$ cat config.mk
export PLATFORM = asap7
export DESIGN_NAME = usb_nrzi_rx
export DESIGN_NICKNAME = d
export VERILOG_FILES = /design/src/rtl/usb_rx_pkg.sv /design/src/rtl/usb_rx_unstuff.sv /design/src/rtl/usb_nrzi_rx.sv
export SDC_FILE = /design/constraint.sdc
export NUM_CORES = 1
export LEC_CHECK = 0
export ABC_AREA = 1
export BUFFER_PORTS_ARGS = -buffer_cell BUFx3_ASAP7_75t_R
export CAP_MARGIN = 20
export CELL_PAD_IN_SITES_DETAIL_PLACEMENT = 1
export CELL_PAD_IN_SITES_GLOBAL_PLACEMENT = 1
export CORE_ASPECT_RATIO = 1.25
export CORE_MARGIN = 2
export CORE_UTILIZATION = 43
export CORNER = BC
export DETAILED_ROUTE_END_ITERATION = 7
export PLACE_DENSITY_LB_ADDON = 0.2
export RECOVER_POWER = 25
export SETUP_SLACK_MARGIN = 20.0
export SLEW_MARGIN = 25
export SYNTH_ARGS = -nofsm -noshare
export SYNTH_HDL_FRONTEND = slang
export SYNTH_HIERARCHICAL = 1
export SYNTH_MINIMUM_KEEP_SIZE = 0
export SYNTH_SLANG_ARGS = --single-unit
$ cat constraint.sdc
# times in ps, capacitances in fF
create_clock -name clk -period 230 [get_ports clk]
set_clock_uncertainty 10 [all_clocks]
set_input_delay 11.5 -clock clk [delete_from_list [all_inputs] [get_ports clk]]
set_output_delay 11.5 -clock clk [all_outputs]
set_load 5 [all_outputs]
$ cat src/rtl/usb_rx_pkg.sv
// Shared types and constants for the USB 1.0 NRZI receive path.
package usb_rx_pkg;

  typedef enum logic [1:0] {
    J,
    K,
    SE0,
    SE1
  } line_t;

  typedef enum logic [2:0] {
    IDLE,
    SYNC,
    DATA,
    EOP,
    ERR
  } rx_state_t;

  localparam int unsigned SYNC_LEN   = 8;
  localparam int unsigned SYNC_CNT_W = $clog2(SYNC_LEN);

  // SYNC as decoded bits, LSB received first: seven 0s then a 1
  localparam logic [SYNC_LEN-1:0] SYNC_PATTERN = 8'b1000_0000;

  // Map the sampled D+/D- pair onto a line class
  function automatic line_t classify_line(input logic dp, input logic dm);
    line_t cls;
    case ({dp, dm})
      2'b10:   cls = J;
      2'b01:   cls = K;
      2'b00:   cls = SE0;
      default: cls = SE1;
    endcase
    return cls;
  endfunction

endpackage

$ cat src/rtl/usb_rx_unstuff.sv
// Bit-unstuffing: tracks the run of decoded 1s and classifies each bit as
// kept data, a dropped stuff 0, or a stuffing violation.
module usb_rx_unstuff
  import usb_rx_pkg::*;
#(
  parameter int unsigned MAX_ONES = 6
) (
  input  logic clk,
  input  logic n_rst,
  input  logic clr,
  input  logic bit_en,
  input  logic bit_in,
  output logic keep_c,
  output logic violation_c
);

  localparam int unsigned ONES_W = $clog2(MAX_ONES + 1);

  logic [ONES_W-1:0] ones_q;
  logic              at_max_c;

  // After MAX_ONES 1s the next bit must be a stuffed 0
  assign at_max_c    = (ones_q == ONES_W'(MAX_ONES));
  assign keep_c      = bit_en & ~at_max_c;
  assign violation_c = bit_en & at_max_c & bit_in;

  // Ones-run counter; a 0 or a consumed stuff bit restarts the run
  always_ff @(posedge clk or negedge n_rst) begin
    if (!n_rst) begin
      ones_q <= '0;
    end else if (clr) begin
      ones_q <= '0;
    end else if (bit_en) begin
      if (at_max_c || !bit_in) begin
        ones_q <= '0;
      end else begin
        ones_q <= ones_q + ONES_W'(1);
      end
    end
  end

endmodule

$ cat src/rtl/usb_nrzi_rx.sv
// USB 1.0 receive decoder: NRZI decode, unstuffing, SYNC qualification,
// byte assembly and EOP/error detection.
// Build option: define USB_RX_SYNC_CHECK_EN to qualify the SYNC field;
// without it the K that leaves IDLE starts the data stream directly.
module usb_nrzi_rx
  import usb_rx_pkg::*;
#(
  parameter int unsigned MAX_ONES    = 6,
  parameter int unsigned EOP_SE0_LEN = 2,
  parameter int unsigned DATA_W      = 8
) (
  input  logic              clk,
  input  logic              n_rst,
  input  logic              dp_in,
  input  logic              dm_in,
  input  logic              sample_en,
  input  logic              restart,
  output logic              bit_out,
  output logic              bit_valid,
  output logic [DATA_W-1:0] byte_out,
  output logic              byte_valid,
  output logic              end_packet,
  output logic              error,
  output logic              stuff_error,
  output logic              busy
);

  localparam int unsigned BIT_W = $clog2(DATA_W);
  localparam int unsigned SE0_W = $clog2(EOP_SE0_LEN + 1);

  rx_state_t         state_q, state_d;
  line_t             line_c, prev_q, prev_d;
  logic [BIT_W-1:0]  bit_cnt_q, bit_cnt_d;
  logic [SE0_W-1:0]  se0_cnt_q, se0_cnt_d;
  logic [DATA_W-1:0] word_q, word_d, word_shift_c;
`ifdef USB_RX_SYNC_CHECK_EN
  logic [SYNC_CNT_W-1:0] sync_cnt_q, sync_cnt_d;
`endif

  logic              step_c, is_jk_c, dbit_c, data_bit_c;
  logic              keep_c, viol_c, ones_clr_c, word_done_c, eop_ok_c;
  logic              bit_out_d, bit_valid_d, byte_valid_d, end_packet_d, stuff_error_d;
  logic [DATA_W-1:0] byte_out_d;

  // Line classification and NRZI decode against the last J/K level
  assign line_c       = classify_line(dp_in, dm_in);
  assign step_c       = sample_en & ~restart;
  assign is_jk_c      = (line_c == J) | (line_c == K);
  assign dbit_c       = (line_c == prev_q);
  assign word_shift_c = {dbit_c, word_q[DATA_W-1:1]};

`ifdef USB_RX_SYNC_CHECK_EN
  assign data_bit_c = step_c & is_jk_c & (state_q == DATA);
`else
  // The K leaving IDLE is itself the first data bit
  assign data_bit_c = step_c & is_jk_c &
                      ((state_q == DATA) | ((state_q == IDLE) & (line_c == K)));
`endif

  // No data bits flow in SYNC or EOP, so the ones run is reset there
  assign ones_clr_c = restart | (step_c & ((state_q == SYNC) | (state_q == EOP)));

  usb_rx_unstuff #(
    .MAX_ONES (MAX_ONES)
  ) u_unstuff (
    .clk         (clk),
    .n_rst       (n_rst),
    .clr         (ones_clr_c),
    .bit_en      (data_bit_c),
    .bit_in      (dbit_c),
    .keep_c      (keep_c),
    .violation_c (viol_c)
  );

  assign word_done_c = keep_c & (bit_cnt_q == BIT_W'(DATA_W - 1));
  assign eop_ok_c    = step_c & (state_q == EOP) & (line_c == J) &
                       (se0_cnt_q >= SE0_W'(EOP_SE0_LEN)) & (bit_cnt_q == '0);

  // State and datapath registers
  always_ff @(posedge clk or negedge n_rst) begin
    if (!n_rst) begin
      state_q    <= IDLE;
      prev_q     <= J;
      bit_cnt_q  <= '0;
      se0_cnt_q  <= '0;
      word_q     <= '0;
`ifdef USB_RX_SYNC_CHECK_EN
      sync_cnt_q <= '0;
`endif
    end else begin
      state_q    <= state_d;
      prev_q     <= prev_d;
      bit_cnt_q  <= bit_cnt_d;
      se0_cnt_q  <= se0_cnt_d;
      word_q     <= word_d;
`ifdef USB_RX_SYNC_CHECK_EN
      sync_cnt_q <= sync_cnt_d;
`endif
    end
  end

  // Next state and datapath; everything holds between strobes
  always_comb begin
    state_d    = state_q;
    prev_d     = prev_q;
    bit_cnt_d  = bit_cnt_q;
    se0_cnt_d  = se0_cnt_q;
    word_d     = word_q;
`ifdef USB_RX_SYNC_CHECK_EN
    sync_cnt_d = sync_cnt_q;
`endif
    if (restart) begin
      state_d    = IDLE;
      prev_d     = J;
      bit_cnt_d  = '0;
      se0_cnt_d  = '0;
      word_d     = '0;
`ifdef USB_RX_SYNC_CHECK_EN
      sync_cnt_d = '0;
`endif
    end else if (sample_en) begin
      if (is_jk_c) begin
        prev_d = line_c;
      end
      if (keep_c) begin
        word_d    = word_shift_c;
        bit_cnt_d = word_done_c ? '0 : bit_cnt_q + BIT_W'(1);
      end
      case (state_q)
        IDLE: begin
          if (line_c == K) begin
`ifdef USB_RX_SYNC_CHECK_EN
            state_d    = (dbit_c == SYNC_PATTERN[0]) ? SYNC : ERR;
            sync_cnt_d = SYNC_CNT_W'(1);
`else
            state_d    = DATA;
`endif
          end
        end
`ifdef USB_RX_SYNC_CHECK_EN
        SYNC: begin
          if (!is_jk_c || (dbit_c != SYNC_PATTERN[sync_cnt_q])) begin
            state_d = ERR;
          end else if (sync_cnt_q == SYNC_CNT_W'(SYNC_LEN - 1)) begin
            state_d    = DATA;
            sync_cnt_d = '0;
            bit_cnt_d  = '0;
            word_d     = '0;
          end else begin
            sync_cnt_d = sync_cnt_q + SYNC_CNT_W'(1);
          end
        end
`endif
        DATA: begin
          if (line_c == SE0) begin
            state_d   = EOP;
            se0_cnt_d = SE0_W'(1);
          end else if (line_c == SE1 || viol_c) begin
            state_d = ERR;
          end
        end
        EOP: begin
          if (line_c == SE0) begin
            if (se0_cnt_q < SE0_W'(EOP_SE0_LEN)) begin
              se0_cnt_d = se0_cnt_q + SE0_W'(1);
            end
          end else if (eop_ok_c) begin
            state_d   = IDLE;
            se0_cnt_d = '0;
          end else begin
            state_d = ERR;
          end
        end
        default: ;
      endcase
    end
  end

  // Next values of the registered outputs
  always_comb begin
    bit_out_d     = bit_out;
    bit_valid_d   = 1'b0;
    byte_out_d    = byte_out;
    byte_valid_d  = 1'b0;
    end_packet_d  = 1'b0;
    stuff_error_d = stuff_error;
    if (restart) begin
      bit_out_d     = 1'b0;
      byte_out_d    = '0;
      stuff_error_d = 1'b0;
    end else begin
      if (keep_c) begin
        bit_valid_d = 1'b1;
        bit_out_d   = dbit_c;
      end
      if (word_done_c) begin
        byte_valid_d = 1'b1;
        byte_out_d   = word_shift_c;
      end
      if (eop_ok_c) begin
        end_packet_d = 1'b1;
      end
      if (viol_c) begin
        stuff_error_d = 1'b1;
      end
    end
  end

  // Output registers
  always_ff @(posedge clk or negedge n_rst) begin
    if (!n_rst) begin
      bit_out     <= 1'b0;
      bit_valid   <= 1'b0;
      byte_out    <= '0;
      byte_valid  <= 1'b0;
      end_packet  <= 1'b0;
      error       <= 1'b0;
      stuff_error <= 1'b0;
      busy        <= 1'b0;
    end else begin
      bit_out     <= bit_out_d;
      bit_valid   <= bit_valid_d;
      byte_out    <= byte_out_d;
      byte_valid  <= byte_valid_d;
      end_packet  <= end_packet_d;
      error       <= (state_d == ERR);
      stuff_error <= stuff_error_d;
      busy        <= (state_d != IDLE);
    end
  end

endmodule

== Word level (Yosys, flattened, before mapping) ==
Cells that the tools add are included.

* Input bits: 6
* Word-level logic and storage cells: 112
* Output and inout bits: 15
* Flip-flop bits (word level): 36

* $lt $le $gt $ge: 2
* Eq/ne operators: 15
* Add/sub/neg operators: 3
* Mux-type cells: 41
* Reductions and logical operators: 18
* Bitwise logic cells: 19

{| class="wikitable"
|+ Operators with widths
! kind !! count
|-
| two-way mux 3 bit || 14
|-
| two-way mux 8 bit || 5
|-
| two-way mux 2 bit || 9
|-
| bitwise AND 1 bit || 13
|-
| nonzero test 2 bit || 6
|-
| two-way mux 1 bit || 10
|-
| equality test 3 bit, second input constant || 3
|-
| case mux 3 bit (3 select lines) || 1
|-
| != test 4 x 3 -> 1 bit, second input constant || 2
|-
| adder 3 x 1 -> 3 bit, second input constant || 2
|-
| equality test 2 bit, second input constant || 3
|-
| equality test 3 x 2 -> 1 bit, second input constant || 2
|-
| logical NOT 3 bit || 2
|-
| case mux 2 bit (3 select lines) || 1
|-
| nonzero test 3 bit || 2
|-
| AND reduction 5 bit || 1
|-
| equality test 2 x 1 -> 1 bit, second input constant || 2
|-
| logical NOT 2 bit || 2
|-
| bitwise OR 1 bit || 4
|-
| case mux 2 bit (2 select lines) || 1
|-
| AND reduction 2 bit || 2
|-
| equality test 3 x 1 -> 1 bit, second input constant || 1
|-
| != test 3 x 2 -> 1 bit, second input constant || 1
|-
| adder 2 x 1 -> 2 bit, second input constant || 1
|-
| other kinds (6) || 8
|}

== Logic depth before layout (Yosys ltp) ==
Gate-level depths: netlist of the first run.

* Depth after elaboration: 15
* Gate-level depth with buffers: 12
* Depth with buffers taken out: 11

== Cells and area by module ==
Netlist of the first run, hierarchy kept.

{| class="wikitable"
|+ By module, submodules not included
! module !! cells an instance !! seq. area each (um^2) !! area an instance (um^2) !! instances
|-
| usb_nrzi_rx || 180 || 12.131 || 25.952 || 1
|-
| usb_rx_unstuff || 27 || 1.137 || 3.587 || 1
|}

== Worst setup path before layout of the first run ==
OpenSTA, ideal clock, no wires.

* Kind: reg2reg
* Start point: register state_q[0]
* End point: register bit_cnt_q[0]
* Cell stages (with the launch flop): 12
* Required time: 205.2 ps
* Setup slack: -38.0 ps
* Setup time: 14.8 ps
* Data arrival time: 243.2 ps
* Buffers on the path: 0
* Cell sequence: DFFASRHQNx1 > NAND2x1 > NOR2x1 > INVx1 > AOI211x1 > INVx4 > NOR2x1 > INVx2 > OA21x2 > INVx1 > NOR2x1 > AO21x1

* Cells in the longest elaborated chain, start to end: 10
* Elaborated cells on any way between the ends: 13
* Those cells by class: eq/ne: 1; mux: 4; bitwise: 5; reduce/logical: 3

{| class="wikitable"
|+ RTL lines
! what !! line !! source
|-
| start: declaration || usb_nrzi_rx.sv:31 || <nowiki>rx_state_t state_q, state_d;</nowiki>
|-
| start signal: assignment || usb_nrzi_rx.sv:91 || <nowiki>state_q <= state_d;</nowiki>
|-
| logical NOT 3 bit || usb_nrzi_rx.sv:57 || <nowiki>((state_q == DATA) | ((state_q == IDLE) & (line_c == K)));</nowiki>
|-
| bitwise AND 1 bit || usb_nrzi_rx.sv:57 ||
|-
| bitwise OR 1 bit (*) || usb_nrzi_rx.sv:57 ||
|-
| bitwise AND 1 bit (*) || usb_nrzi_rx.sv:56 || <nowiki>assign data_bit_c = step_c & is_jk_c &</nowiki>
|-
| via data_bit_c || usb_nrzi_rx.sv:40 || <nowiki>logic step_c, is_jk_c, dbit_c, data_bit_c;</nowiki>
|-
| bitwise AND 1 bit (*) || usb_rx_unstuff.sv:24 || <nowiki>assign keep_c = bit_en & ~at_max_c;</nowiki>
|-
| via keep_c || usb_nrzi_rx.sv:41 || <nowiki>logic keep_c, viol_c, ones_clr_c, word_done_c, eop_ok_c;</nowiki>
|-
| bitwise AND 1 bit || usb_nrzi_rx.sv:75 || <nowiki>assign word_done_c = keep_c & (bit_cnt_q == BIT_W'(DATA_W - 1));</nowiki>
|-
| two-way mux 3 bit || usb_nrzi_rx.sv:127 || <nowiki>bit_cnt_d = word_done_c ? '0 : bit_cnt_q + BIT_W'(1);</nowiki>
|-
| two-way mux 3 bit || usb_nrzi_rx.sv:125 || <nowiki>if (keep_c) begin</nowiki>
|-
| two-way mux 3 bit || usb_nrzi_rx.sv:121 || <nowiki>end else if (sample_en) begin</nowiki>
|-
| two-way mux 3 bit || usb_nrzi_rx.sv:112 || <nowiki>if (restart) begin</nowiki>
|-
| end signal: assignment || usb_nrzi_rx.sv:93 || <nowiki>bit_cnt_q <= bit_cnt_d;</nowiki>
|-
| end: declaration || usb_nrzi_rx.sv:33 || <nowiki>logic [BIT_W-1:0] bit_cnt_q, bit_cnt_d;</nowiki>
|}

The timed path passes the listed nets; every way through them passes the cells marked *. The select of a mux whose other input is x is not followed.
A chain may end at the register's enable or synchronous reset.

== Final worst setup path of the first run ==
Same ends and word-level chain as after synthesis.

==> results.py, run 1 <==
metrics = {
    "detailed_routing": {
        "avgViaCountPerCell": 5.61,
        "ant_nets": 0,
        "vias": 2042,
        "wl_per_cell_um": 1.63,
        "drt_iter0_drc": 40,
        "wirelength_um": 593,
        "drc_errors": 0,
        "drt_first_pass_iters": 2,
    },
    "setup_path": {
        "rr_worst_depth": 12,
        "crit_path_end_kind": "flip-flop",
        "cp-startpoint": "state_q[0]",
        "crit_path_max_fanout": 6,
        "criticalPathCategory": "reg -> reg",
        "worstReg2RegStart": "state_q[0]",
        "critPathLaunchType": "flip-flop",
        "crit_arrival_ps": 247,
        "critPathRequiredTime_ps": 247,
    },
    "cts": {
        "cts_sinks": 35,
        "worstSkewPairLatency_ps": 40,
        "cts_max_level": 2,
        "cts_made_buffers": 5,
        "clock-root-buffer": "BUFx2",
        "clk_path_buf_depth": 2,
        "cts_tree": "done",
        "clk_pin_slew_ps": 26,
    },
    "synthesis": {
        "yosys-top-cells-area": "DFFASRHQNx1, INVx1, NOR2x1",
        "yosysMostFrequentCell": "INVx1",
        "ys_top_cells_by_count": "INVx1, DFFASRHQNx1, NOR2x1",
        "synth_largest_area_cell": "DFFASRHQNx1",
        "ys.flop_type": "DFFASRHQNx1",
        "async_flop_share": 1.00,
        "synth_cell_types": 33,
        "synthesis.area_um2": 29.5,
        "synth_top_area_frac": 0.449,
        "ys_seq_area_frac": 0.449,
        "synth_seq_cells": 35,
        "ys_warn_count": 33,
        "syn_area_per_cell_um2": 0.143,
        "synthCells": 207,
    },
    "timing": {
        "hold_viol": 0,
        "setup_viol": 0,
        "maxSlewViolCount": 0,
        "rsz0062_at_grt": "true",
        "slew_headroom": 0.638,
        "fin_crit_sh": 0.999,
        "max_clock_freq_ghz": 4.35,
        "worst_pin_slew_ps": 116,
        "fin_crit_ps": 230,
    },
    "grt": {
        "grt_max_degree": 36,
        "grt_overflow_total": 0,
        "grt_pass1_wl_um": 955,
        "grtUsageTotal": 0.0484,
        "first_global_vias": 2036,
    },
    "flow_run": {
        "cap_viol_max_count": 0,
    },
    "floorplanning": {
        "fp.dieW_um": 11.4,
        "std_cell_rows": 33,
        "initial_utilization": 0.451,
        "die_area_um2": 151,
        "io_pins": 21,
        "core_region_area_um2": 65.4,
        "fp.dieH_um": 13.3,
    },
    "layout": {
        "finalNetCount": 303,
        "syn_to_final_growth_pct": 28.9,
        "layout-drive-gt1-share": 0.376,
        "final_cells": 364,
        "antenna_cells": 0,
        "final_core_util": 0.582,
    },
    "placement": {
        "io_buffers": 20,
        "dpl.hpwl_um": 435,
        "placedCellCount": 334,
        "routabilityCongestion": 0.539,
    },
    "power": {
        "p_per_area_nw_per_um2": 11400,
        "leakagePower_uw": 0.0194,
        "irDropWorstVdd_uv": 3570,
    },
    "run_status": {
        "status": "completed",
    },
    "hold_path": {
        "hold_path_class": "in -> async",
    },
}
## cell usage in the layout, fill, tap and decap left out, types with 2 or more instances in the layout
cell type,count
INVx2,5
NOR3x1,3
INVx3,3
AO22x1,4
AND3x4,2
AO22x2,5
NAND3x1,2
AND2x4,2
AOI211x1,2
AOI21x1,7
AO21x1,4
NOR2x1,16
AND3x2,2
NOR2x2,9
OA21x2,9
AND2x2,3
INVx1,42
AO32x1,8
TIEHIx1,35
NAND2x1,15
BUFx3,40
NAND2x2,6
BUFx2,17
INVx4,2
OAI21x1,10
DFFASRHQNx1,35
## kinds of logic after synthesis
logic type / Yosys count / synth area share
simple gates: 61 / 0.228
buf+inv: 57 / 0.111
compound gates: 49 / 0.193
flops: 35 / 0.449
xor+xnor: 3 / 0.0168
other cells: 2 / 0.00296
## layout make-up
| cell class | count | area (um2) |
|---|---|---|
| fill | 492 | 27.4 |
| multi-input combinational | 115 | 13.4 |
| sequential | 35 | 13.3 |
| timing repair buffer | 53 | 4.52 |
| inverter | 52 | 2.55 |
| tap | 66 | 1.92 |
| tie | 35 | 1.53 |
| clock buffer | 7 | 0.773 |
| clock inverter | 1 | 0.0729 |
## state kept, by name, summed over array words and instances (netlist names)
name and cells:
end_packet 1, byte_valid 1, bit_out 1, stuff_error 1
bit_cnt_q 3, bit_valid 1, se0_cnt_q 2, byte_out 8
error 1, word_q 7, busy 1, u_unstuff/ones_q 3
prev_q 2, state_q 3
## per-layer routing
metal / routed length (um) / vias to the layer above / track usage
M2: 197 / 1151 / 0.0839
M3: 349 / 80 / 0.117
M5: 16 / 0 / 0.0164
M4: 29 / 16 / 0.0142
M6: 0 / 0 / 0
M1: - / 795 / -
M7: 0 / - / 0
## final timing paths
path                                            end  slack (ps)
worst min-delay path                      bit_valid         0.6
worst max register to register         bit_cnt_q[0]         0.2
worst min register to register         se0_cnt_q[0]          34
max in group asynchronous       u_unstuff/ones_q[0]         183
min in group clk                              error           3
worst max-delay path                   bit_cnt_q[0]         0.2
## worst max-delay path: stages, from the launching register on
cell and delay, ps:
DFFASRHQNx1 48, NAND2x1 20, NOR2x1 11, NAND2x1 13
AOI211x1 18, BUFx3 20, INVx4 7, NOR2x2 8
INVx3 11, OA21x2 22, INVx2 7, NOR2x1 7
AO21x1 12
## where the power goes
part	total (uW)	internal [uW]	switching, uW
registers	148	141	7.27
clock network	162	80.6	81.6
logic	122	47.7	73.9
total	432	269	163
## timing repair
action | 4_1_cts | 5_1_grt
gates cloned | 1 | 1
setup buffers | 5 | 4
hold endpoints to repair | 43 | 0
gates resized for setup | 6 | 6
pin swaps | 12 | 12
endpoints found under the setup margin | 23 | 27
hold buffers | 11 | 0
## metrics by stage
stage / worst slack [ps] / total power (uW) / cell area (um2) / setup TNS, ps / hold WS, ps
2_1_floorplan: -28.7 / 238 / 31.1 / -503 / -15.4
3_3_place_gp: 3.07 / 262 / 35.1 / 0 / 14.4
3_5_place_dp: -1.83 / 264 / 35.1 / -1.83 / 13.7
4_1_cts: 0.323 / 429 / 37.5 / 0 / 2.47
5_1_grt: -7.60 / 449 / 38.1 / -24.9 / 1.99
6_report: 0.234 / 432 / 38.1 / 0 / 0.555
(Power assumes the default switching activity.)
==> run 2, diff against run 1 <==
- CORE_UTILIZATION: 43 -> 52
- clock period: 230 -> 290 ps (I/O delays scaled with it)
==> run 2 against run 1 <==
Net effect:
- worst setup slack gained 29 ps
- sequential share of layout area grew 2.6 points
- sequential cell count unchanged
- non-clock buffer count fell by 21
- hold slack gained 2.1 ps
- wire length shrank 8.3%
- sequential power is 18% lower
- register-to-register slack better by 29 ps
- critical path type unchanged
- critical endpoint unchanged
- largest cell class is now registers
- largest power group is now sequential cells
==> results.py, run 2 (same netlist as run 1, synthesis figures left out) <==
metrics = {
    "setup_path": {
        "slowest_stage": "DFFASRHQNx1",
        "cp_common_cell": "NOR2x1",
        "crit_path_end_kind": "flip-flop",
        "crit_path_max_fanout": 10,
        "max_stage_delay_ps": 57,
        "path_cells": "INVx2, NOR2x1, NAND2x1, AOI211x1, INVx4, NOR2x1, INVx2, OA21x2, INVx1, NOR2x1, AO21x1",
        "critPathLaunchType": "flip-flop",
        "critPathRequiredTime_ps": 305,
        "crit_arrival_ps": 275,
        "criticalPathCategory": "reg -> reg",
    },
    "power": {
        "irDropWorstVdd_uv": 1880,
        "p_per_area_nw_per_um2": 9060,
        "p_total_uw": 321,
        "leakagePower_uw": 0.0167,
    },
    "layout": {
        "largest-register": "byte_out",
        "layout_commonest_cell": "INVx1",
        "layout-drive-gt1-share": 0.281,
        "final_cells": 334,
        "largest_register_ffs": 8,
        "layout_common_cells": "INVx1, DFFASRHQNx1, TIEHIx1",
        "finalNetCount": 280,
        "antenna_cells": 0,
        "final_cell_area_um2": 35.4,
        "largestRegisters": "byte_out (8), word_q (7)",
        "syn_to_final_growth_pct": 19.9,
    },
    "hold_path": {
        "hold_path_class": "in -> reg",
    },
    "grt": {
        "grt_overflow_total": 0,
        "grt_max_degree": 36,
        "grt_pass1_wl_um": 906,
        "first_global_vias": 1956,
        "grtUsageTotal": 0.0538,
    },
    "cts": {
        "cts_made_buffers": 5,
        "clk_path_buf_depth": 2,
        "cts_tree": "done",
        "cts_sinks": 35,
        "cts_max_level": 2,
        "worstSkewPairLatency_ps": 38,
        "clk_pin_slew_ps": 24,
        "clock-root-buffer": "BUFx2",
    },
    "detailed_routing": {
        "avgViaCountPerCell": 5.75,
        "wirelength_um": 544,
        "wl_per_cell_um": 1.63,
        "drt_first_pass_iters": 4,
        "vias": 1920,
        "drc_errors": 0,
        "ant_nets": 0,
        "drt_iter0_drc": 24,
    },
    "timing": {
        "worst_pin_slew_ps": 119,
        "final.setup.tns_ps": 0,
        "slew_headroom": 0.630,
        "rsz0062_at_grt": "false",
        "fin_crit_ps": 260,
        "max_clock_freq_ghz": 3.84,
        "fin_crit_sh": 0.897,
        "hold_viol": 0,
        "maxSlewViolCount": 0,
        "setup_viol": 0,
    },
    "placement": {
        "dpl.hpwl_um": 438,
        "routabilityCongestion": 0.526,
        "placedCellCount": 317,
        "io_buffers": 20,
        "place_area_um2": 33.9,
    },
    "flow_run": {
        "cap_viol_max_count": 0,
    },
    "floorplanning": {
        "fp.dieH_um": 12.4,
        "io_pins": 21,
        "std_cell_rows": 30,
        "initial_utilization": 0.549,
        "core_region_area_um2": 53.8,
        "fp.dieW_um": 10.7,
        "die_area_um2": 133,
    },
    "run_status": {
        "status": "completed",
    },
}
run 2: cell types whose count changed in the layout (fill, tap and decap cells not counted), sizes merged:
cell	before	now
AND3	5	4
BUF	60	39
INV	53	52
OA21	9	8
run 2: area by class of cell:
cell class | count | area (um2)
multi-input cells | 113 | 12.9
fillers | 423 | 18.4
tie cells | 35 | 1.53
flip-flops and latches | 35 | 13.3
inverters | 52 | 2.51
repair buffers | 32 | 2.67
clock buffers | 7 | 0.773
well taps | 60 | 1.75
run 2: path summary, 6_finish.rpt:
kind	from	endpoint	slack (ps)	cells after the start
max	state_q[1]	bit_cnt_q[0]	30	11
min	dm_in	end_packet	3	4
max reg2reg	state_q[1]	bit_cnt_q[0]	30	11
min reg2reg	se0_cnt_q[0]	se0_cnt_q[0]	34	1
max in group asynchronous	n_rst	prev_q[0]	236	3
min in group asynchronous	n_rst	byte_out[4]	4	3
run 2: per-stage QoR:
stage	setup slack, ps	util	hold WS (ps)
floorplan	22.0	-	-12.4
global placement	30.3	0.630	16.4
detailed placement	24.3	0.630	16.7
CTS	21.0	0.657	1.62
global route	21.4	0.658	1.72
finish	29.7	0.658	2.69
run 2: report_power, final:
group          leakage [uW]  switching [uW]  internal [uW]  total [uW]
Sequential          0.00351            8.75            112         121
Combinational        0.0126            51.5           27.3        78.8
Clock              0.000598            59.2           62.0         121
Total                0.0167             119            201         321
run 2: metal layers:
metal | routed length (um) | global-route usage | part of all wire | up-vias
M6 | 0 | 0 | 0 | 0
M7 | 0 | 0 | 0 | -
M1 | - | - | - | 744
M2 | 179 | 0.0943 | 0.33 | 1091
M4 | 34 | 0.0182 | 0.063 | 19
M5 | 15 | 0.0168 | 0.028 | 0
M3 | 313 | 0.129 | 0.58 | 66
run 2: worst max-delay path: cells and delay by family (launching register included):
| kind | cells | cell delay, ps |
|---|---|---|
| AOI/OAI and AO/OA | 3 | 66 |
| and+or+nand+nor | 4 | 55 |
| DFF | 1 | 57 |
| buffers and inverters | 4 | 56 |
run 2: what timing repair did:
item	4_1_cts	5_1_grt
hold buffers	8	0
gates resized for setup	0	0
hold endpoints to repair	45	0
setup buffers	1	1
endpoints found under the setup margin	2	11
==> run 3, diff against run 2 <==
- ABC_AREA: 1 -> not set
- CORE_UTILIZATION: 52 -> 51
==> run 3 against run 2 <==
Net effect:
- sequential power down 11%
- count of clock-buffer cells in the layout grew 1
- wire length increased by 1.8%
- core utilization is 0.40 points lower
- register-to-register slack worse by 5 ps
==> results.py, run 3 <==
metrics = {
    "layout": {
        "final_cell_area_um2": 32.9,
        "largestRegisters": "byte_out (8), word_q (7)",
        "largest_register_ffs": 8,
        "antenna_cells": 0,
        "layout-drive-gt1-share": 0.299,
        "num-fill-cells": 375,
        "final_core_util": 0.654,
        "syn_to_final_growth_pct": 22.6,
        "finalNetCount": 246,
        "largest-register": "byte_out",
        "layout_common_cells": "DFFASRHQNx1, TIEHIx1, INVx1",
    },
    "grt": {
        "grt_overflow_total": 0,
        "grt_max_degree": 36,
        "grtUsageTotal": 0.0548,
        "grt_pass1_wl_um": 923,
        "first_global_vias": 1837,
    },
    "detailed_routing": {
        "wl_m3_um": 313,
        "drt_first_pass_iters": 2,
        "ant_nets": 0,
        "avgViaCountPerCell": 6.18,
        "m4WireLength_um": 48,
        "drc_errors": 0,
        "wl_per_cell_um": 1.85,
        "drt_iter0_drc": 34,
        "wl_m2_um": 181,
        "wirelength_um": 554,
        "vias": 1847,
    },
    "power": {
        "irDropWorstVdd_uv": 2340,
        "p_total_uw": 318,
        "leakagePower_uw": 0.0149,
        "p_per_area_nw_per_um2": 9670,
    },
    "timing": {
        "slew_headroom": 0.641,
        "fin_crit_ps": 265,
        "worst_pin_slew_ps": 115,
        "final.setup.tns_ps": 0,
        "max_clock_freq_ghz": 3.77,
        "holdWs_ps": 1.83,
        "setup_viol": 0,
        "maxSlewViolCount": 0,
        "hold_viol": 0,
        "rsz0062_at_grt": "false",
        "fin_crit_sh": 0.914,
    },
    "floorplanning": {
        "initial_utilization": 0.533,
        "fp.dieW_um": 10.5,
        "std_cell_rows": 29,
        "fp.dieH_um": 12.1,
        "die_area_um2": 127,
        "core_region_area_um2": 50.3,
        "io_pins": 21,
    },
    "hold_path": {
        "hold_path_class": "in -> reg",
    },
    "synthesis": {
        "ys_top_cells_by_count": "DFFASRHQNx1, INVx1, OAI22x1",
        "syn_area_per_cell_um2": 0.150,
        "synthCells": 179,
        "ys.flop_type": "DFFASRHQNx1",
        "async_flop_share": 1.00,
        "yosys-top-cells-area": "DFFASRHQNx1, OAI22x1, INVx1",
        "synth_cell_types": 31,
        "synth_top_area_frac": 0.494,
        "synth_seq_cells": 35,
        "yosysMostFrequentCell": "DFFASRHQNx1",
        "ys_warn_count": 33,
        "synthesis.area_um2": 26.8,
        "ys_seq_area_frac": 0.494,
        "synth_largest_area_cell": "DFFASRHQNx1",
    },
    "flow_run": {
        "cap_viol_max_count": 0,
    },
    "setup_path": {
        "crit_arrival_ps": 284,
        "critPathRequiredTime_ps": 309,
        "criticalPathCategory": "reg -> reg",
        "crit_path_end_kind": "flip-flop",
        "critPathLaunchType": "flip-flop",
        "crit_path_max_fanout": 5,
    },
    "cts": {
        "clk_pin_slew_ps": 25,
        "cts_tree": "done",
        "cts_sinks": 35,
        "cts_made_buffers": 5,
        "clk_path_buf_depth": 2,
        "clock-root-buffer": "BUFx2",
        "cts_max_level": 2,
        "worstSkewPairLatency_ps": 38,
    },
    "run_status": {
        "status": "completed",
    },
    "placement": {
        "dpl.hpwl_um": 409,
        "place_area_um2": 31.0,
        "routabilityCongestion": 0.520,
        "io_buffers": 20,
    },
}
==> run 3: cell types whose count changed after synthesis, sizes merged, moves of 7 or more <==
| cell | change |
|---|---|
| OR3 | +10 |
| INV | -20 |
| OAI22 | +16 |
| AO32 | -8 |
| BUF | +7 |
| NOR2 | -20 |
| NAND2 | -14 |
| AO22 | -9 |
==> run 3: path summary, 6_finish.rpt <==
path / startpoint / end / slack (ps) / cells past startpoint
hold / removal: restart / state_q[2] / 2 / 4
setup reg to reg: prev_q[1] / busy / 25 / 11
min in group asynchronous: n_rst / byte_out[2] / 5 / 3
hold reg to reg: byte_out[5] / byte_out[5] / 29 / 1
setup / recovery: prev_q[1] / busy / 25 / 11
max in group asynchronous: n_rst / se0_cnt_q[0] / 239 / 3
==> run 3: report_power, final <==
| group | leakage, uW | internal, uW | switching [uW] |
|---|---|---|---|
| clock network | 0.000902 | 92.9 | 61.5 |
| registers | 0.00351 | 105 | 2.53 |
| logic | 0.0105 | 21.7 | 34.8 |
==> run 3: per-stage QoR <==
stage	setup WS (ps)	std cells
after detailed placement	13.4	283
after global placement	16.8	283
final	25.0	299
after global routing	19.0	299
after floorplan	22.4	212
after CTS	22.3	297
==> run 3: cell families after synthesis <==
logic type,after synthesis,share of synthesized area
AOI/OAI and AO/OA,45,0.205
xor gates and xnor gates,4,0.0239
adders and majority gates,1,0.00489
buffers and inverters,44,0.0967
DFF,35,0.494
other,2,0.00326
and+or+nand+nor,48,0.172
==> run 3: per-layer routing <==
layer  global-route usage  vias to the layer above  part of all wire
M1                      -                      686                 -
M2                  0.104                     1028              0.33
M3                  0.127                      114              0.56
M4                 0.0209                       19             0.087
M5                 0.0121                        0             0.018
M6                      0                        0                 0
M7                      0                        -                 0
==> run 3: what timing repair did <==
item / CTS / global route
pin swaps: 2 / 5
gates resized for setup: 2 / 2
endpoints found under the setup margin: 1 / 1
cloned: 0 / 0
endpoints found under the hold margin: 42 / 0
setup buffers: 1 / 2
hold buffers: 5 / 0
==> run 3: cell type report <==
type,count,area (um2),share of cell area
inverters,32,1.44,0.0438
well taps,58,1.69,0.0514
repair buffers,33,2.80,0.0850
clock buffers,8,1.06,0.0323
multi-input cells,98,11.1,0.338
tie cells,35,1.53,0.0465
flip-flops and latches,35,13.3,0.403
==> run 3: critical path, cell delays in order, from the launching register on <==
cell and delay [ps]:
DFFASRHQNx1 48, XOR2x2 25, OR3x1 21, AND2x4 16
INVx4 7, AND4x2 28, MAJx2 20, AND5x2 27
NOR2x1 9, AO21x1 22, INVx1 10, OR3x2 13
